This design was run with modified .lib files in place of the original ASAP7 PDK's. Gate delays, capacitances and power were changed (see the excerpt below), so these are not the results of the original ASAP7. The PDK's .lef, .gds and wire RC files are unchanged.

**src/rtl/riscv_pkg.sv**
```systemverilog
// riscv_pkg: shared pipeline constants and the IF/ID register payload type
package riscv_pkg;
  localparam int XLEN = 32;
  localparam logic [31:0] NOP_INSTR = 32'h0000_0013;
  localparam logic [XLEN-1:0] RESET_PC = '0;
  typedef struct packed {
    logic [31:0] instr;
    logic [XLEN-1:0] pc;
    logic [XLEN-1:0] pc_plus4;
    logic valid;
  } if_id_t;
endpackage

```
**src/rtl/if_id_reg.sv**
```systemverilog
// if_id_reg: pipeline register (d/q payload) with bubble over hold over capture priority
module if_id_reg
  import riscv_pkg::*;
(
  input  logic   clk,
  input  logic   rst,
  input  logic   flush,
  input  logic   stall,
  input  if_id_t d,
  output if_id_t q
);
  always_ff @(posedge clk)
    if (rst) q <= '{instr: NOP_INSTR, pc: '0, pc_plus4: '0, valid: 1'b0};
    else if (flush) begin
      q.instr <= NOP_INSTR;
      q.valid <= 1'b0;
    end
    else if (!stall) q <= d;
endmodule

```
**src/rtl/fetch_stage.sv**
```systemverilog
// fetch_stage: PC, next-PC mux and IF/ID register; redirect > stall > pc+4, imem read same cycle
module fetch_stage #(
  parameter int XLEN = riscv_pkg::XLEN,
  parameter logic [XLEN-1:0] RESET_PC = riscv_pkg::RESET_PC
) (
  input  logic            clk,
  input  logic            rst,
  input  logic            stall_f,
  input  logic            stall_d,
  input  logic            flush_d,
  input  logic            pc_src_e,
  input  logic [XLEN-1:0] pc_target_e,
  output logic [XLEN-1:0] imem_addr,
  input  logic [31:0]     imem_rdata,
  output logic [31:0]     instr_d,
  output logic [XLEN-1:0] pc_d,
  output logic [XLEN-1:0] pc_plus4_d,
  output logic            valid_d,
  output logic            misalign_d,
  output logic [31:0]     fetch_count
);
  import riscv_pkg::*;
  logic [XLEN-1:0] pc_f;
  if_id_t d, q;
  always_ff @(posedge clk)
    if (rst) pc_f <= RESET_PC;
    else if (pc_src_e) pc_f <= {pc_target_e[XLEN-1:2], 2'b00};
    else if (!stall_f) pc_f <= pc_f + XLEN'(4);
  always_ff @(posedge clk)
    if (rst) misalign_d <= 1'b0;
    else if (pc_src_e && |pc_target_e[1:0]) misalign_d <= 1'b1;
  always_ff @(posedge clk)
    if (rst) fetch_count <= '0;
    else if (!flush_d && !pc_src_e && !stall_d) fetch_count <= fetch_count + 32'd1;
  assign d = '{instr: imem_rdata, pc: pc_f, pc_plus4: pc_f + XLEN'(4), valid: 1'b1};
  if_id_reg u_if_id (
    .clk   (clk),
    .rst   (rst),
    .flush (flush_d | pc_src_e),
    .stall (stall_d),
    .d     (d),
    .q     (q)
  );
  assign imem_addr  = pc_f;
  assign instr_d    = q.instr;
  assign pc_d       = q.pc;
  assign pc_plus4_d = q.pc_plus4;
  assign valid_d    = q.valid;
endmodule

```
**config.mk**
```make
export PLATFORM = asap7
export DESIGN_NAME = fetch_stage
export DESIGN_NICKNAME = d
export VERILOG_FILES = /design/src/rtl/riscv_pkg.sv /design/src/rtl/if_id_reg.sv /design/src/rtl/fetch_stage.sv
export SDC_FILE = /design/constraint.sdc
export NUM_CORES = 1
export LEC_CHECK = 0
export BC_NLDM_LIB_FILES = /design/modified/asap7sc7p5t_AO_RVT_FF_nldm_211120.lib /design/modified/asap7sc7p5t_INVBUF_RVT_FF_nldm_220122.lib /design/modified/asap7sc7p5t_OA_RVT_FF_nldm_211120.lib /design/modified/asap7sc7p5t_SIMPLE_RVT_FF_nldm_211120.lib /design/modified/asap7sc7p5t_SEQ_RVT_FF_nldm_220123.lib
export BUFFER_PORTS_ARGS = -buffer_cell BUFx2_ASAP7_75t_R
export CORE_MARGIN = 1
export CORE_UTILIZATION = 55
export CORNER = BC
export CTS_BUF_LIST = BUFx4_ASAP7_75t_R BUFx8_ASAP7_75t_R
export DETAILED_ROUTE_END_ITERATION = 6
export PLACE_DENSITY = 0.83
export SLEW_MARGIN = 30
export SYNTH_ARGS = -nofsm -noshare
export SYNTH_HDL_FRONTEND = slang
export SYNTH_HIERARCHICAL = 1
export SYNTH_MINIMUM_KEEP_SIZE = 0
export SYNTH_SLANG_ARGS = --single-unit
```
**constraint.sdc**
```tcl
# times in ps, capacitances in fF
create_clock -name clk -period 450 [get_ports clk]
set_input_delay 45 -clock clk [delete_from_list [all_inputs] [get_ports clk]]
set_output_delay 45 -clock clk [all_outputs]
set_load 2 [all_outputs]
```
**asap7_excerpts/config.mk**
```make
# Excerpt of asap7/config.mk
# A value set with ?= is a default, which the design's own settings replace.
export DONT_USE_CELLS          = *x1p*_ASAP7* *xp*_ASAP7*
export DONT_USE_CELLS          += SDF* ICG*
export IO_PLACER_H             ?= M4
export IO_PLACER_V             ?= M5
export PLACE_DENSITY ?= 0.60
export MIN_ROUTING_LAYER       ?= M2
export MIN_CLK_ROUTING_LAYER   ?= M4
export MAX_ROUTING_LAYER       ?= M7
```
**asap7_excerpts/tech.lef**
```lef
# Excerpt of asap7/lef/asap7_tech_1x_201209.lef
LAYER M1
  TYPE ROUTING ;
  DIRECTION VERTICAL ;
  PITCH 0.036 ;
  WIDTH 0.018 ;
END M1
LAYER M2
  TYPE ROUTING ;
  DIRECTION HORIZONTAL ;
  WIDTH 0.018 ;
  PITCH 0.045 0.036 ;
END M2
LAYER M3
  TYPE ROUTING ;
  DIRECTION VERTICAL ;
  PITCH 0.036 ;
  WIDTH 0.018 ;
END M3
LAYER M4
  TYPE ROUTING ;
  DIRECTION HORIZONTAL ;
  PITCH 0.048 ;
  WIDTH 0.024 ;
END M4
LAYER M5
  TYPE ROUTING ;
  DIRECTION VERTICAL ;
  PITCH 0.048 ;
  WIDTH 0.024 ;
END M5
LAYER M6
  TYPE ROUTING ;
  DIRECTION HORIZONTAL ;
  PITCH 0.064 ;
  WIDTH 0.032 ;
END M6
LAYER M7
  TYPE ROUTING ;
  DIRECTION VERTICAL ;
  PITCH 0.064 ;
  WIDTH 0.032 ;
  TYPE ROUTING ;
  DIRECTION VERTICAL ;
END M7
# Excerpt of asap7/lef/asap7sc7p5t_28_R_1x_220121a.lef
SITE asap7sc7p5t
  CLASS CORE ;
  SIZE 0.054 BY 0.270 ;
END asap7sc7p5t
```
**asap7_excerpts/setRC.tcl**
```tcl
# Excerpt of asap7/setRC.tcl
# kohm/um and fF/um, for estimates until the routed wires are extracted.
set_layer_rc -layer M2 -resistance 4.62311E-02 -capacitance 1.84542E-01
set_layer_rc -layer M3 -resistance 3.63251E-02 -capacitance 1.53955E-01
set_layer_rc -layer M4 -resistance 2.03083E-02 -capacitance 1.89434E-01
set_layer_rc -layer M5 -resistance 1.93005E-02 -capacitance 1.71593E-01
set_layer_rc -layer M6 -resistance 1.18619E-02 -capacitance 1.76146E-01
set_layer_rc -layer M7 -resistance 1.25311E-02 -capacitance 1.47030E-01
set_wire_rc -signal -resistance 3.23151E-02 -capacitance 1.73323E-01
set_wire_rc -clock -resistance 5.13971E-02 -capacitance 1.44549E-01
```
**asap7_excerpts/modified/cells.lib**
```liberty
/* Modified .lib (not the original ASAP7 values) */
/* An excerpt, not the whole library; the values are the modified ones that the flow read. Cells:
   for some kinds of gate, the type with the most total area after synthesis of run 1. Some cells of
   the worst setup path after synthesis of run 1 are included. Some of that path's arcs have their
   delay table, with only the index points near the path's slews and loads. The other tables are
   samples, cut to their first index points. All files have the units and conditions of the first.
   Everything else is left out. */
/* /design/modified/asap7sc7p5t_AO_RVT_FF_nldm_211120.lib (modified) */
library (asap7sc7p5t_AO_RVT_FF_nldm_211120) {
  delay_model : table_lookup;
  capacitive_load_unit (1,ff);
  leakage_power_unit : "1pW";
  time_unit : "1ps";
  voltage_unit : "1V";
  input_threshold_pct_fall : 50;
  input_threshold_pct_rise : 50;
  nom_voltage : 0.77;
  output_threshold_pct_fall : 50;
  output_threshold_pct_rise : 50;
  slew_lower_threshold_pct_fall : 10;
  slew_lower_threshold_pct_rise : 10;
  slew_upper_threshold_pct_fall : 90;
  slew_upper_threshold_pct_rise : 90;
  lu_table_template (delay_template_7x7_x1) {
    variable_1 : input_net_transition;
    variable_2 : total_output_net_capacitance;
  }
  cell (AO21x1_ASAP7_75t_R) {
    area : 0.08748;
    leakage_power () {
      value : 91.0368;
    }
    pin (Y) {
      direction : output;
      function : "(A1 * A2) + (B)";
      timing () {
        related_pin : "A1";
        timing_sense : positive_unate;
        timing_type : combinational;
        cell_rise (delay_template_7x7_x1) {
          index_1 ("5, 10, 20");
          index_2 ("0.72, 1.44, 2.88");
          values ( \
            "7.01413, 8.30809, 10.6258", \
            "7.51357, 8.80964, 11.1242", \
            "8.34047, 9.66025, 11.9995" \
          );
        }
      }
    }
    pin (A1) {
      direction : input;
      capacitance : 0.79981;
      rise_capacitance : 0.79981;
      fall_capacitance : 0.78896;
    }
    pin (A2) {
      direction : input;
      capacitance : 0.818083;
      rise_capacitance : 0.818083;
      fall_capacitance : 0.817861;
    }
    pin (B) {
      direction : input;
      capacitance : 0.818457;
      rise_capacitance : 0.808595;
      fall_capacitance : 0.818457;
    }
  }
}
/* /design/modified/asap7sc7p5t_INVBUF_RVT_FF_nldm_220122.lib (modified) */
library (asap7sc7p5t_INVBUF_RVT_FF_nldm_211120) {
  lu_table_template (delay_template_7x7_x1) {
    variable_1 : input_net_transition;
    variable_2 : total_output_net_capacitance;
  }
  power_lut_template (power_template_7x7_x1) {
    variable_1 : input_transition_time;
    variable_2 : total_output_net_capacitance;
  }
  cell (BUFx2_ASAP7_75t_R) {
    area : 0.0729;
    leakage_power () {
      value : 100.025;
    }
    pin (Y) {
      direction : output;
      function : "A";
    }
    pin (A) {
      direction : input;
      capacitance : 0.652057;
      rise_capacitance : 0.652057;
      fall_capacitance : 0.651678;
    }
  }
  cell (BUFx3_ASAP7_75t_R) {
    area : 0.08748;
    pin (Y) {
      direction : output;
      function : "A";
      timing () {
        related_pin : "A";
        timing_sense : positive_unate;
        timing_type : combinational;
        cell_fall (delay_template_7x7_x1) {
          index_1 ("5, 10");
          index_2 ("5.76, 11.52");
          values ( \
            "12.7066, 16.4008", \
            "13.945, 17.6407" \
          );
        }
      }
    }
    pin (A) {
      direction : input;
      capacitance : 0.78367;
      rise_capacitance : 0.783504;
      fall_capacitance : 0.78367;
    }
  }
  cell (INVx1_ASAP7_75t_R) {
    area : 0.04374;
    leakage_power () {
      value : 22.179;
    }
    pin (Y) {
      direction : output;
      function : "!A";
      timing () {
        related_pin : "A";
        timing_sense : negative_unate;
        timing_type : combinational;
        cell_rise (delay_template_7x7_x1) {
          index_1 ("5, 10");
          index_2 ("0.72, 1.44");
          values ( \
            "3.03736, 4.19227", \
            "3.90171, 5.17572" \
          );
        }
      }
      internal_power () {
        related_pin : "A";
        rise_power (power_template_7x7_x1) {
          index_1 ("5, 10, 20");
          index_2 ("0.72, 1.44");
          values ( \
            "0.152992, 0.157567", \
            "0.147305, 0.150059", \
            "0.149291, 0.150367" \
          );
        }
      }
    }
    pin (A) {
      direction : input;
      capacitance : 0.834134;
      rise_capacitance : 0.834087;
      fall_capacitance : 0.834134;
    }
  }
}
/* /design/modified/asap7sc7p5t_OA_RVT_FF_nldm_211120.lib (modified) */
library (asap7sc7p5t_OA_RVT_FF_nldm_211120) {
  lu_table_template (delay_template_7x7_x1) {
    variable_1 : input_net_transition;
    variable_2 : total_output_net_capacitance;
  }
  power_lut_template (power_template_7x7_x1) {
    variable_1 : input_transition_time;
    variable_2 : total_output_net_capacitance;
  }
  cell (OA211x2_ASAP7_75t_R) {
    area : 0.11664;
    leakage_power () {
      value : 103.278;
    }
    pin (Y) {
      direction : output;
      function : "(A1 * B * C) + (A2 * B * C)";
      timing () {
        related_pin : "A1";
        timing_sense : positive_unate;
        timing_type : combinational;
        cell_rise (delay_template_7x7_x1) {
          index_1 ("5, 10, 20");
          index_2 ("1.44, 2.88");
          values ( \
            "10.2603, 11.7891", \
            "11.0127, 12.4908", \
            "12.4614, 13.9754" \
          );
        }
      }
      internal_power () {
        related_pin : "C";
        when : "(!A1 * A2 * B)";
        rise_power (power_template_7x7_x1) {
          index_1 ("5, 10, 20");
          index_2 ("1.44, 2.88");
          values ( \
            "0.3749, 0.384701", \
            "0.371423, 0.380892", \
            "0.367108, 0.375108" \
          );
        }
      }
    }
    pin (A1) {
      direction : input;
      capacitance : 0.568224;
      rise_capacitance : 0.563471;
      fall_capacitance : 0.568224;
    }
    pin (A2) {
      direction : input;
      capacitance : 0.59894;
      rise_capacitance : 0.59857;
      fall_capacitance : 0.59894;
    }
    pin (B) {
      direction : input;
      capacitance : 0.458868;
      rise_capacitance : 0.458868;
      fall_capacitance : 0.451806;
    }
    pin (C) {
      direction : input;
      capacitance : 0.469624;
      rise_capacitance : 0.469624;
      fall_capacitance : 0.461099;
    }
  }
}
/* /design/modified/asap7sc7p5t_SIMPLE_RVT_FF_nldm_211120.lib (modified) */
library (asap7sc7p5t_SIMPLE_RVT_FF_nldm_250407) {
  lu_table_template (delay_template_7x7) {
    variable_1 : input_net_transition;
    variable_2 : total_output_net_capacitance;
  }
  cell (AND3x1_ASAP7_75t_R) {
    area : 0.08748;
    cell_leakage_power : 79.3132;
    leakage_power () {
      value : 79.3132;
    }
    pin (Y) {
      direction : output;
      function : "(A * B * C)";
      timing () {
        related_pin : "A";
        timing_sense : positive_unate;
        timing_type : combinational;
        cell_rise (delay_template_7x7) {
          index_1 ("5, 10");
          index_2 ("0.72, 1.44");
          values ( \
            "10.262, 11.9299", \
            "11.0801, 12.7387" \
          );
        }
      }
    }
    pin (A) {
      direction : input;
      capacitance : 0.620656;
      rise_capacitance : 0.619801;
      fall_capacitance : 0.620656;
    }
    pin (B) {
      direction : input;
      capacitance : 0.581825;
      rise_capacitance : 0.581825;
      fall_capacitance : 0.571212;
    }
    pin (C) {
      direction : input;
      capacitance : 0.613146;
      rise_capacitance : 0.613146;
      fall_capacitance : 0.601804;
    }
  }
  cell (NAND2x1_ASAP7_75t_R) {
    area : 0.08748;
    cell_leakage_power : 49.6555;
    leakage_power () {
      value : 49.6555;
    }
    pin (Y) {
      direction : output;
      function : "(!A) + (!B)";
      timing () {
        related_pin : "A";
        timing_sense : negative_unate;
        timing_type : combinational;
        cell_rise (delay_template_7x7) {
          index_1 ("5, 10, 20");
          index_2 ("0.72, 1.44");
          values ( \
            "4.11012, 5.17132", \
            "4.97881, 6.04635", \
            "6.51598, 7.78618" \
          );
        }
      }
    }
    pin (A) {
      direction : input;
      capacitance : 0.960292;
      rise_capacitance : 0.960292;
      fall_capacitance : 0.930326;
    }
    pin (B) {
      direction : input;
      capacitance : 0.961689;
      rise_capacitance : 0.960257;
      fall_capacitance : 0.961689;
    }
  }
  cell (NOR2x1_ASAP7_75t_R) {
    area : 0.08748;
    cell_leakage_power : 33.4872;
    leakage_power () {
      value : 33.4872;
    }
    pin (Y) {
      direction : output;
      function : "(!A * !B)";
      timing () {
        related_pin : "B";
        timing_sense : negative_unate;
        timing_type : combinational;
        cell_rise (delay_template_7x7) {
          index_1 ("10, 20, 40");
          index_2 ("1.44, 2.88");
          values ( \
            "7.54408, 10.5966", \
            "9.522, 13.0947", \
            "12.0846, 16.7497" \
          );
        }
      }
    }
    pin (A) {
      direction : input;
      capacitance : 0.969602;
      rise_capacitance : 0.936948;
      fall_capacitance : 0.969602;
    }
    pin (B) {
      direction : input;
      capacitance : 0.982729;
      rise_capacitance : 0.982729;
      fall_capacitance : 0.980985;
    }
  }
  cell (OR2x2_ASAP7_75t_R) {
    area : 0.08748;
    cell_leakage_power : 120.683;
    leakage_power () {
      value : 120.683;
    }
    pin (Y) {
      direction : output;
      function : "(A) + (B)";
    }
    pin (A) {
      direction : input;
      capacitance : 0.637272;
      rise_capacitance : 0.623277;
      fall_capacitance : 0.637272;
    }
    pin (B) {
      direction : input;
      capacitance : 0.634967;
      rise_capacitance : 0.634967;
      fall_capacitance : 0.634333;
    }
  }
  cell (OR4x1_ASAP7_75t_R) {
    area : 0.10206;
    pin (Y) {
      direction : output;
      function : "(A) + (B) + (C) + (D)";
      timing () {
        related_pin : "B";
        timing_sense : positive_unate;
        timing_type : combinational;
        cell_fall (delay_template_7x7) {
          index_1 ("10, 20");
          index_2 ("1.44, 2.88");
          values ( \
            "19.8441, 23.2289", \
            "21.38, 24.7663" \
          );
        }
      }
    }
    pin (A) {
      direction : input;
      capacitance : 0.729192;
      rise_capacitance : 0.729192;
      fall_capacitance : 0.727472;
    }
    pin (B) {
      direction : input;
      capacitance : 0.681146;
      rise_capacitance : 0.66838;
      fall_capacitance : 0.681146;
    }
    pin (C) {
      direction : input;
      capacitance : 0.679691;
      rise_capacitance : 0.665629;
      fall_capacitance : 0.679691;
    }
    pin (D) {
      direction : input;
      capacitance : 0.699792;
      rise_capacitance : 0.684504;
      fall_capacitance : 0.699792;
    }
  }
  cell (TIEHIx1_ASAP7_75t_R) {
    area : 0.04374;
    cell_leakage_power : 1.08106;
    leakage_power () {
      value : 1.08106;
    }
    pin (H) {
      direction : output;
      function : "1";
    }
  }
  cell (XNOR2x2_ASAP7_75t_R) {
    area : 0.16038;
    cell_leakage_power : 213.024;
    leakage_power () {
      value : 213.024;
    }
    pin (Y) {
      direction : output;
      function : "(A * B) + (!A * !B)";
      timing () {
        related_pin : "B";
        timing_sense : non_unate;
        timing_type : combinational;
        cell_rise (delay_template_7x7) {
          index_1 ("10, 20, 40");
          index_2 ("1.44, 2.88");
          values ( \
            "14.3537, 15.8493", \
            "16.0923, 17.587", \
            "18.4694, 19.9657" \
          );
        }
      }
    }
    pin (A) {
      direction : input;
      capacitance : 1.12553;
      rise_capacitance : 1.11886;
      fall_capacitance : 1.12553;
    }
    pin (B) {
      direction : input;
      capacitance : 1.05491;
      rise_capacitance : 1.05491;
      fall_capacitance : 0.954946;
    }
  }
}
/* /design/modified/asap7sc7p5t_SEQ_RVT_FF_nldm_220123.lib (modified) */
library (asap7sc7p5t_SEQ_RVT_FF_nldm_220123) {
  lu_table_template (delay_template_7x7) {
    variable_1 : input_net_transition;
    variable_2 : total_output_net_capacitance;
  }
  power_lut_template (passive_power_template_7x1) {
    variable_1 : input_transition_time;
  }
  cell (DFFHQNx1_ASAP7_75t_R) {
    area : 0.2916;
    leakage_power () {
      value : 182.345;
    }
    pin (QN) {
      direction : output;
      function : "IQN";
      timing () {
        related_pin : "CLK";
        timing_sense : non_unate;
        timing_type : rising_edge;
        cell_fall (delay_template_7x7) {
          index_1 ("5, 10");
          index_2 ("1.44, 2.88, 5.76, 11.52");
          values ( \
            "24.6944, 28.6802, 34.7936, 44.9901", \
            "25.7488, 29.7355, 35.8483, 46.0347" \
          );
        }
      }
    }
    pin (CLK) {
      direction : input;
      capacitance : 0.50113;
      rise_capacitance : 0.496751;
      fall_capacitance : 0.50113;
      internal_power () {
        when : "(!D * !QN)";
        fall_power (passive_power_template_7x1) {
          index_1 ("5, 10");
          values ( \
            "1.02921, 1.0209" \
          );
        }
      }
    }
    pin (D) {
      direction : input;
      capacitance : 0.596496;
      rise_capacitance : 0.596496;
      fall_capacitance : 0.594486;
    }
    ff (IQN,IQNN) {
      clocked_on : "CLK";
      next_state : "!D";
    }
  }
}
```
# results with the modified .lib
# ---- Use of the excerpt's cells after synthesis of run 1
# cell count total_area_um2
set synth_cells_by_type {}
lappend synth_cells_by_type {DFFHQNx1 160 46.656}
lappend synth_cells_by_type {OA211x2 105 12.247}
lappend synth_cells_by_type {INVx1 166 7.261}
lappend synth_cells_by_type {NAND2x1 81 7.086}
lappend synth_cells_by_type {BUFx2 70 5.103}
lappend synth_cells_by_type {XNOR2x2 26 4.170}
lappend synth_cells_by_type {OR2x2 45 3.937}
lappend synth_cells_by_type {AO21x1 30 2.624}
lappend synth_cells_by_type {AND3x1 28 2.449}
lappend synth_cells_by_type {OR4x1 21 2.143}
lappend synth_cells_by_type {NOR2x1 19 1.662}
lappend synth_cells_by_type {BUFx3 8 0.700}
lappend synth_cells_by_type {TIEHIx1 1 0.044}
lappend synth_cells_by_type {{types not in the excerpt (25)} 172 19.216}
lappend synth_cells_by_type {total 932 115.299}

# ---- Worst setup path after synthesis of run 1, arc by arc
# No wires, ideal clock.
dict set report synth_path_start {
  kind {register to register}
  launch_clock_arrival_ps 0.0
}
# cell pins edges in_slew_ps fanout load_fF arc_delay_ps
set synth_arcs {}
lappend synth_arcs {DFFHQNx1 {CLK -> QN} {rise -> fall} 0.0 7 5.59 33.4}
lappend synth_arcs {OR5x1 {C -> Y} {fall -> fall} 25.8 1 0.78 24.3}
lappend synth_arcs {BUFx3 {A -> Y} {fall -> fall} 8.5 8 6.46 14.0}
lappend synth_arcs {OR4x1 {B -> Y} {fall -> fall} 10.7 3 2.83 23.2}
lappend synth_arcs {BUFx6f {A -> Y} {fall -> fall} 14.8 10 8.71 13.8}
lappend synth_arcs {OR3x2 {B -> Y} {fall -> fall} 8.4 5 4.08 21.2}
lappend synth_arcs {NOR2x1 {B -> Y} {fall -> rise} 12.2 2 2.32 9.9}
lappend synth_arcs {XNOR2x2 {B -> Y} {rise -> rise} 14.4 1 0.56 14.2}
lappend synth_arcs {OA211x2 {A1 -> Y} {rise -> rise} 4.3 1 0.60 9.3}
dict set report synth_capture {
  t_arrival_ps 163.3
  t_required_ps 439.8
  setup_slack_ps 276.5
}

# results with the modified .lib
==> flow_summary.json, run 1 <==
{
  "critPathMaxStageDelay_ps": 57,
  "syn-cell-area_um2": 115.3,
  "synthFlopType": "DFFHQNx1",
  "ant_nets": 0,
  "cts_setup_buffers": 0,
  "m2_usage": 0.2541,
  "period_needed_ps": 220.0,
  "drtIter0Drc": 285,
  "grtUsagem4": 0.03428,
  "dr.pass1.iters": 4,
  "grt_start_max_net_pins": 129,
  "yosys.area.top_type": "DFFHQNx1",
  "tns_ps": 0,
  "final_nets": 1167,
  "synth_cell_types": 38,
  "cp_slowest_cell": "OR4x1",
  "die_x_um": 16.48,
  "p_leak_uw": 0.09358,
  "synth_warnings": 33,
  "setup_violations": 0,
  "final_max_slew_viol_count": 0,
  "required_ps": 491,
  "synth-seq-cells": 160,
  "path_max_fanout": 21,
  "grt_overflow_total": 0,
  "p_int_uw": 1143,
  "endpoint_kind": "flop",
  "io_pins": 232,
  "vias_per_cell": 6.907,
  "cts.sinks": 160,
  "dp_hpwl_mm": 1.776,
  "path_class": "flop to flop",
  "ir_worst_vdd_mv": 3.062,
  "die_area_um2": 271.5,
  "seqPwrFrac": 0.564,
  "synth.top_cells.by_area": "DFFHQNx1 (40%), OA211x2 (11%), INVx1 (6.3%)",
  "synthTopCellsByCount": "INVx1 (166), DFFHQNx1 (160), OA211x2 (105)",
  "start_kind": "flop",
  "antennaDiodeCount": 0,
  "htreeDepth": 4,
  "clock_power_share": 0.303,
  "rsz0062_at_grt": "no",
  "rows": 53,
  "crit_arrival_ps": 261,
  "combPwrFrac": 0.133,
  "initial_core_util": 0.5588,
  "utilization": 0.6431,
  "fin_skew_ps": 3.203,
  "outcome": "completed",
  "multi_input_area_um2": 53.54,
  "netSwitchingPower_uw": 304.0,
  "grt_pass1_vias": 7941,
  "cts_resized": 0,
  "maxSlewHeadroom": 0.3723,
  "finalCritPeriodShare": 0.4890,
  "p_sw_frac": 0.2101,
  "wl_per_cell_um": 1.999,
  "max-clock-path-buffers": 2,
  "synthArstFlopShare": 0,
  "grt-busiest-layer": "M2",
  "coreArea_um2": 206.3,
  "synth_most_common_cell": "INVx1",
  "power.density_nw_per_um2": 10900,
  "layout-drive-gt1-share": 0.4505,
  "syn2layout_area_growth_pct": 15.07,
  "cts_hold_buf": 0,
  "num_vias": 8399,
  "netlist.area_leader.share": 0.4047,
  "synth-seq-area-share": 0.4047,
  "path_cells": "OR5x1 -> OR4x1 -> OR3x2 -> NOR2x1 -> XNOR2x2 -> OA211x2",
  "grt_pass1_wl_mm": 3.805,
  "tightest_slew_ps": 200.9,
  "cap_viol_max_count": 0,
  "drc": 0,
  "nFillCells": 1084,
  "synthCells": 932,
  "hold_path.class": "input port to flop",
  "drt-total-wl_mm": 2.431,
  "numPortBuffers": 229,
  "cts_tree": "done",
  "gp_congestion": 0.5651,
  "clock.fmax_mhz": 4545,
  "m3_usage": 0.1992,
  "area.sequential_um2": 46.66,
  "final_hold_viol_count": 0,
  "clk_latency_ps": 45,
  "numCtsBuffers": 17,
  "synth.avg_cell_area_um2": 0.1237,
  "root_buffer": "BUFx4",
  "track_usage": 0.1079,
  "die_h_um": 16.48,
  "cts.reportedPaths.clkPinSlew_ps": 10
}
==> area by class of cell <==
class                   instances  share of cell area
tie cells                       7            0.002308
multi-input cells             513              0.4035
clock buffers                  23             0.02758
well taps                     106             0.02330
inverters                     166             0.05473
clock inverters                 9            0.004945
repair buffers                232              0.1320
flip-flops and latches        160              0.3516
==> cell usage in the layout (no fill, tap or decap), drive strengths merged, types with 2 or more instances in the layout <==
cell	count
AND3	28
NOR3	7
OAI21	17
OR4	21
DFFHQN	160
BUF	255
XNOR2	26
AOI221	4
NAND2	81
TIELO	6
AO21	30
AND2	27
OR3	43
OA21	26
INV	175
OA211	105
OR2	46
AOI21	6
AND4	2
NOR2	20
OR5	9
AO32	7
==> path summary, 6_finish.rpt <==
kind / from / to / slack, ps / cells past startpoint
setup / recovery: imem_addr[2]$_SDFFE_PP0P_ / u_if_id/q[30]$_SDFFE_PP0P_ / 230 / 6
hold / removal: pc_target_e[6] / imem_addr[6]$_SDFFE_PP0P_ / 9 / 3
setup reg to reg: imem_addr[2]$_SDFFE_PP0P_ / u_if_id/q[30]$_SDFFE_PP0P_ / 230 / 6
hold reg to reg: u_if_id/q[66]$_SDFFE_PP1N_ / u_if_id/q[66]$_SDFFE_PP1N_ / 28 / 2
==> state kept, by name (all words and copies together) (netlist names) <==
signal,cells
u_if_id/q,97
misalign_d,1
fetch_count,32
imem_addr,30
==> routing by layer <==
metal	wire length (um)	part of all wire
M5	168	0.069
M2	921	0.38
M6	0	0
M3	1087	0.45
M7	0	0
M4	253	0.10
==> cell families (layout without fill, tap and decap cells) <==
kind of cell           Yosys count  count (layout)  synth area share
AND/OR/NAND/NOR                285             285            0.2275
buffers and inverters          257             430            0.1302
AO/OA/AOI/OAI                  201             201            0.1993
flip-flops                     160             160            0.4047
XOR/XNOR                        27              27           0.03756
other                            2               7         0.0007587
==> worst max-delay path, delay by kind of cell (launching register included) <==
kind,cells,cell delay [ps]
and+or+nand+nor,4,141
DFF,1,36
xor gates and xnor gates,1,17
AOI/OAI and AO/OA,1,11
==> metrics by stage <==
step	std cells	worst slack (ps)	hold slack [ps]	cell area (um2)	total power [uW]
after global routing	1216	228.6	6.186	132.7	1473
after floorplan	937	276.5	26.53	115.5	989.8
final	1216	230.0	9.070	132.7	1447
after global placement	1181	214.1	27.71	127.5	1027
after detailed placement	1183	212.3	27.80	128.0	1029
after CTS	1215	236.1	7.558	132.4	1451
==> power groups by stage <==
stage,sequential [uW],clock [uW],combinational [uW]
6_report,816,438,192
2_1_floorplan,833,0,157
3_5_place_dp,837,0,192
3_3_place_gp,837,0,190
5_1_grt,817,457,199
4_1_cts,817,442,193
Note: power is estimated with default switching activity, not from simulation.
==> inputs of run 2 (changes only) <==
- ABC_AREA: default -> 1
- PLACE_DENSITY: 0.83 -> 0.81
- clock period: 450 -> 230 ps (I/O delays scaled with it)
# results with the modified .lib
==> run 2 against run 1 <==
Design area is 30% higher. Count of clock-buffer cells in the layout is 5 lower. Sequential share of layout area shrank 8.0 points. Critical endpoint is now imem_addr[16]. Global-route usage increased by 0.62 points. First-iteration DRC count is 24% lower. Clock power is 100% higher.
==> flow_summary.json, run 2 <==
{
  "synth.avg_cell_area_um2": 0.1179,
  "die_area_um2": 333.4,
  "place_area_um2": 159.4,
  "rows": 59,
  "start_kind": "flop",
  "p_sw_frac": 0.2534,
  "outcome": "completed",
  "final_max_slew_viol_count": 0,
  "gp_congestion": 0.5698,
  "dr.pass1.iters": 4,
  "crit_arrival_ps": 113,
  "synthArstFlopShare": 0,
  "synth_most_common_cell": "INVx1",
  "grt_start_max_net_pins": 64,
  "clock.fmax_mhz": 7327,
  "largest_register": "u_if_id/q",
  "cts.reportedPaths.clkPinSlew_ps": 12,
  "tns_ps": 0,
  "combPwrFrac": 0.141,
  "synth_cell_types": 32,
  "ir_worst_vdd_mv": 10.05,
  "hold_path.class": "input port to flop",
  "cp_slowest_cell": "DFFHQNx1",
  "grt_pass1_vias": 9896,
  "path_cells": "INVx1 -> BUFx2",
  "syn2layout_area_growth_pct": 18.19,
  "initial_core_util": 0.5634,
  "final_cell_mix": "BUFx2 (334), INVx1 (293), NAND2x1 (163), DFFHQNx1 (160), NAND3x1 (100)",
  "required_ps": 207,
  "die_x_um": 18.26,
  "clk_latency_ps": 47,
  "clock_power_share": 0.313,
  "numPortBuffers": 229,
  "tightest_slew_ps": 140.9,
  "critPathMaxStageDelay_ps": 33,
  "cts.sinks": 160,
  "antennaDiodeCount": 0,
  "synthCells": 1233,
  "synth_warnings": 33,
  "final_nets": 1586,
  "setup_violations": 0,
  "grt_pass1_wl_mm": 5.000,
  "synth.top_cells.by_area": "DFFHQNx1 (32%), NAND3x1 (11%), NAND2x1 (9.8%)",
  "power.density_nw_per_um2": 16470,
  "netlist.area_leader.share": 0.3209,
  "max-clock-path-buffers": 2,
  "drc": 0,
  "maxSlewHeadroom": 0.5597,
  "synth-seq-cells": 160,
  "drt-total-wl_mm": 3.202,
  "endpoint_kind": "output pin",
  "path_max_fanout": 4,
  "synthFlopType": "DFFHQNx1",
  "cts_tree": "done",
  "vias_per_cell": 6.456,
  "ant_nets": 0,
  "num_vias": 10627,
  "seqPwrFrac": 0.546,
  "p_leak_uw": 0.1044,
  "dp_hpwl_mm": 2.398,
  "fin_ws_ps": 93.51,
  "drtIter0Drc": 216,
  "yosys.area.top_type": "DFFHQNx1",
  "utilization": 0.6659,
  "synth-seq-area-share": 0.3209,
  "p_int_uw": 2113,
  "finalCritPeriodShare": 0.5934,
  "period_needed_ps": 136.5,
  "wl_per_cell_um": 1.945,
  "rsz0062_at_grt": "no",
  "layout_commonest_cell": "BUFx2",
  "postLayoutCellArea_um2": 171.8,
  "layout-drive-gt1-share": 0.3298,
  "netSwitchingPower_uw": 717.4,
  "path_class": "flop to output pin",
  "fin_skew_ps": 4.646,
  "largest_register_ffs": 97,
  "io_pins": 232,
  "die_h_um": 18.26,
  "synthTopCellsByCount": "INVx1 (293), NAND2x1 (163), DFFHQNx1 (160)",
  "place_ws_ps": 69.45,
  "cap_viol_max_count": 0,
  "final_hold_viol_count": 0,
  "track_usage": 0.1141,
  "root_buffer": "BUFx4",
  "grt_overflow_total": 0,
  "syn-cell-area_um2": 145.4,
  "numCtsBuffers": 17,
  "htreeDepth": 4,
  "coreArea_um2": 258.1,
  "cts_setup_buffers": 0,
  "nFillCells": 1379
}
## run 2: changes by cell type in the layout (fill, tap and decap cells not counted), moves of 69 or more
cell / delta
AOI21x1: +83
NAND3x1: +100
INVx1: +127
BUFx2: +105
OA211x2: -102
OAI21x1: +69
NAND2x1: +82
## run 2: area by class of cell
type | count | area, um2 | area share
Clock buffer | 18 | 3.076 | 0.01790
Tie cell | 7 | 0.3062 | 0.001782
Tap cell | 118 | 3.441 | 0.02002
Clock inverter | 13 | 1.677 | 0.009757
Sequential cell | 160 | 46.66 | 0.2715
Multi-Input combinational cell | 673 | 76.88 | 0.4474
Timing Repair Buffer | 351 | 26.19 | 0.1524
Inverter | 306 | 13.62 | 0.07925
## run 2: logic make-up after synthesis
logic type	after synthesis	share of synthesized area
buffers and inverters	398	0.1497
and+or+nand+nor	391	0.3005
AOI/OAI and AO/OA	264	0.2082
DFF	160	0.3209
xor gates and xnor gates	18	0.02006
other	2	0.0006017
## run 2: path summary, 6_finish.rpt
| path | startpoint | to | slack, ps | cells after the start |
|---|---|---|---|---|
| setup / recovery | imem_addr[16]$_SDFFE_PP0P_ | imem_addr[16] | 94 | 2 |
| hold / removal | pc_target_e[9] | imem_addr[9]$_SDFFE_PP0P_ | 1 | 4 |
| setup reg to reg | imem_addr[2]$_SDFFE_PP0P_ | u_if_id/q[23]$_SDFFE_PP0P_ | 99 | 11 |
| hold reg to reg | fetch_count[21]$_SDFFE_PP0P_ | fetch_count[21]$_SDFFE_PP0P_ | 24 | 1 |
## run 2: power by group through the flow
stage | registers [uW] | logic, uW | clock network, uW
floorplan | 1590 | 301 | 0
global placement | 1590 | 352 | 0
detailed placement | 1590 | 353 | 0
CTS | 1550 | 394 | 890
global route | 1550 | 415 | 921
finish | 1550 | 400 | 886
## run 2: per-layer routing
metal  up-vias  GRT usage  wire length, um
M4         129    0.03434              315
M7           -          0                0
M6           0          0                0
M5           0    0.02987              105
M3         612     0.2203             1512
M1        4292          -                -
M2        5594     0.2734             1268
## run 2: metrics by stage
stage	power (uW)	std cells	hold slack, ps
3_5_place_dp	1944	1509	24.39
5_1_grt	2881	1646	-0.1077
4_1_cts	2831	1635	0.01492
3_3_place_gp	1942	1509	24.07
6_report	2831	1646	0.9513
2_1_floorplan	1890	1238	23.56
## run 2: timing repair
action	CTS	global route
resized for setup	0	0
hold buffers	95	11
hold endpoints to repair	64	11
## run 2: critical path: cells and delay by family (launching register included)
kind,cells,cell delay [ps]
buffers and inverters,2,33
flip-flops,1,33
==> inputs of run 3 (changes only) <==
- clock period: 230 -> 127 ps (I/O delays scaled with it)
# results with the modified .lib
==> run 3 against run 2 <==
Sequential share of layout area shrank 1.6 points. Flip-flop and latch count did not move. Register-to-register slack got worse by 98 ps. Sequential power up 81%. Wire length increased by 5.5%. Design area up 6.3%. Worst hold slack worse by 0.79 ps. Core utilization rose by 4.2 points. Global-route usage increased by 0.78 points. Critical path depth grew 7. Combinational power grew 110%. Largest cell class unchanged.
==> flow_summary.json, run 3 (synthesis gave the netlist of run 2 again) <==
{
  "drt-total-wl_mm": 3.377,
  "path_max_fanout": 4,
  "initial_core_util": 0.5634,
  "p_int_uw": 3912,
  "setup_violations": 0,
  "min_to": "imem_addr[13]$_SDFFE_PP0P_",
  "largest_register_ffs": 97,
  "cap_viol_max_count": 0,
  "fin_ws_ps": 1.035,
  "finalCritPeriodShare": 0.9918,
  "rsz0062_at_grt": "yes",
  "gp_congestion": 0.5670,
  "die_area_um2": 333.4,
  "drc": 0,
  "wl_per_cell_um": 1.904,
  "ant_nets": 0,
  "reg2reg_from": "imem_addr[2]$_SDFFE_PP0P_",
  "critical-path-top-cell-by-count": "NAND3x1",
  "start_kind": "flop",
  "root_buffer": "BUFx4",
  "numCtsBuffers": 17,
  "drtIter0Drc": 143,
  "coreArea_um2": 258.1,
  "rrSetupSlack_ps": 1,
  "ir_worst_vdd_mv": 13.19,
  "io_pins": 232,
  "path_cells": "BUFx3 -> NOR2x2 -> BUFx6f -> NAND3x2 -> INVx2 -> NAND3x1 -> XOR2x2 -> NAND3x1 -> AOI21x1",
  "netSwitchingPower_uw": 1338,
  "grt_pass1_vias": 10781,
  "grt_pass1_wl_mm": 5.350,
  "final_max_slew_viol_count": 0,
  "path_class": "flop to flop",
  "grt_overflow_total": 0,
  "dr.pass1.iters": 3,
  "maxSlewHeadroom": 0.6244,
  "critPathMaxStageDelay_ps": 28,
  "hold_path.class": "input port to flop",
  "layout-drive-gt1-share": 0.3841,
  "cp_slowest_cell": "DFFHQNx1",
  "track_usage": 0.1219,
  "dp_hpwl_mm": 2.496,
  "clock_power_share": 0.307,
  "num_vias": 11257,
  "clk_latency_ps": 48,
  "power.density_nw_per_um2": 28750,
  "placed_cells": 1543,
  "cts.reportedPaths.clkPinSlew_ps": 12,
  "rows": 59,
  "reg2reg_to": "u_if_id/q[21]$_SDFFE_PP0P_",
  "htreeDepth": 4,
  "path_buf_inv": 3,
  "crit_arrival_ps": 164,
  "final_cell_mix": "BUFx2 (417), INVx1 (290), NAND2x1 (163), DFFHQNx1 (159), NAND3x1 (100)",
  "max-clock-path-buffers": 2,
  "fin_skew_ps": 4.151,
  "clock.fmax_mhz": 7939,
  "fin_cells": 1774,
  "required_ps": 165,
  "endpoint_kind": "flop",
  "cts.sinks": 160,
  "vias_per_cell": 6.346,
  "syn2layout_area_growth_pct": 25.59,
  "die_h_um": 18.26,
  "antennaDiodeCount": 0,
  "cts_tree": "done",
  "tightest_slew_ps": 120.2,
  "hold_path.startpoint": "stall_f",
  "die_x_um": 18.26,
  "largest_register": "u_if_id/q",
  "p_sw_frac": 0.2548,
  "final_hold_viol_count": 0,
  "period_needed_ps": 126.0,
  "numPortBuffers": 229,
  "place_ws_ps": 6.978,
  "p_leak_uw": 0.1160,
  "final_nets": 1713,
  "seqPwrFrac": 0.533,
  "rr_worst_depth": 9,
  "grt_start_max_net_pins": 41,
  "layout_commonest_cell": "BUFx2",
  "worstHoldPathCells": 5,
  "combPwrFrac": 0.161,
  "critPathTopFamily": "simple AND/OR/NAND/NOR gates",
  "outcome": "completed"
}
==> run 3: cell types whose count changed in the layout (fill, tap and decap cells not counted), moves of 2 or more <==
cell    delta
INVx2      +3
INVx4      +2
BUFx2     +83
BUFx3     +32
INVx1      -3
BUFx6f    +11
==> run 3: worst max-delay path by stage <==
stage | to | startpoint | slack, ps | cells past startpoint
after floorplan | u_if_id/q[23]$_SDFFE_PP0P_ | imem_addr[2]$_SDFFE_PP0P_ | 10 | 11
after global placement | u_if_id/q[23]$_SDFFE_PP0P_ | imem_addr[3]$_SDFFE_PP0P_ | 9 | 11
after detailed placement | u_if_id/q[23]$_SDFFE_PP0P_ | imem_addr[3]$_SDFFE_PP0P_ | 7 | 11
after CTS | imem_addr[16] | imem_addr[16]$_SDFFE_PP0P_ | 0.6 | 2
after global routing | imem_addr[20]$_SDFFE_PP0P_ | imem_addr[2]$_SDFFE_PP0P_ | -2 | 9
final | u_if_id/q[21]$_SDFFE_PP0P_ | imem_addr[2]$_SDFFE_PP0P_ | 1 | 9
==> run 3: through the flow <==
stage                     instance area, um2  hold slack (ps)  TNS (ps)  utilization  power (uW)
after global routing                   182.6           0.1277    -7.125       0.7076        5340
after CTS                              181.8          0.06821         0       0.7044        5243
after global placement                 163.3            22.41         0       0.6327        3561
after floorplan                        145.6            13.26         0            -        3423
after detailed placement               163.3            22.96         0       0.6327        3565
final                                  182.6           0.1640         0       0.7076        5250
==> run 3: cell type report <==
| cell class | instances | area, um2 |
|---|---|---|
| tie cells | 7 | 0.3062 |
| well taps | 118 | 3.441 |
| clock buffers | 18 | 3.076 |
| inverters | 306 | 13.66 |
| multi-input cells | 673 | 76.88 |
| flip-flops and latches | 160 | 46.67 |
| repair buffers | 478 | 37.08 |
| fillers | 1302 | 75.47 |
| clock inverters | 14 | 1.487 |
==> run 3: tightest hold or removal path, cell delays in order <==
cell	delay, ps
BUFx2	9
NOR2x1	6
BUFx6f	15
NAND2x1	8
AOI21x1	3
==> run 3: power by group through the flow <==
| stage | clock network (uW) | registers, uW | logic (uW) |
|---|---|---|---|
| finish | 1610 | 2800 | 844 |
| global route | 1670 | 2800 | 874 |
| CTS | 1610 | 2800 | 832 |
| detailed placement | 0 | 2880 | 686 |
| global placement | 0 | 2880 | 683 |
| floorplan | 0 | 2880 | 545 |
==> run 3: repair_timing <==
| item | CTS | global route |
|---|---|---|
| hold buffers | 189 | 1 |
| hold endpoints to repair | 105 | 1 |
| setup buffers | 2 | 8 |
| pin swaps | 0 | 3 |
| gates resized for setup | 0 | 4 |
| endpoints found under the setup margin | 2 | 9 |
==> run 3: metal layers <==
layer  routed length [um]  vias to the layer above  track usage  part of all wire
M1                      -                     4548            -                 -
M4                    342                      130      0.03515              0.10
M5                     83                        0      0.02261             0.025
M7                      0                        -            0                 0
M6                      0                        0            0                 0
M3                   1675                      650       0.2516              0.50
M2                   1276                     5929       0.2823              0.38
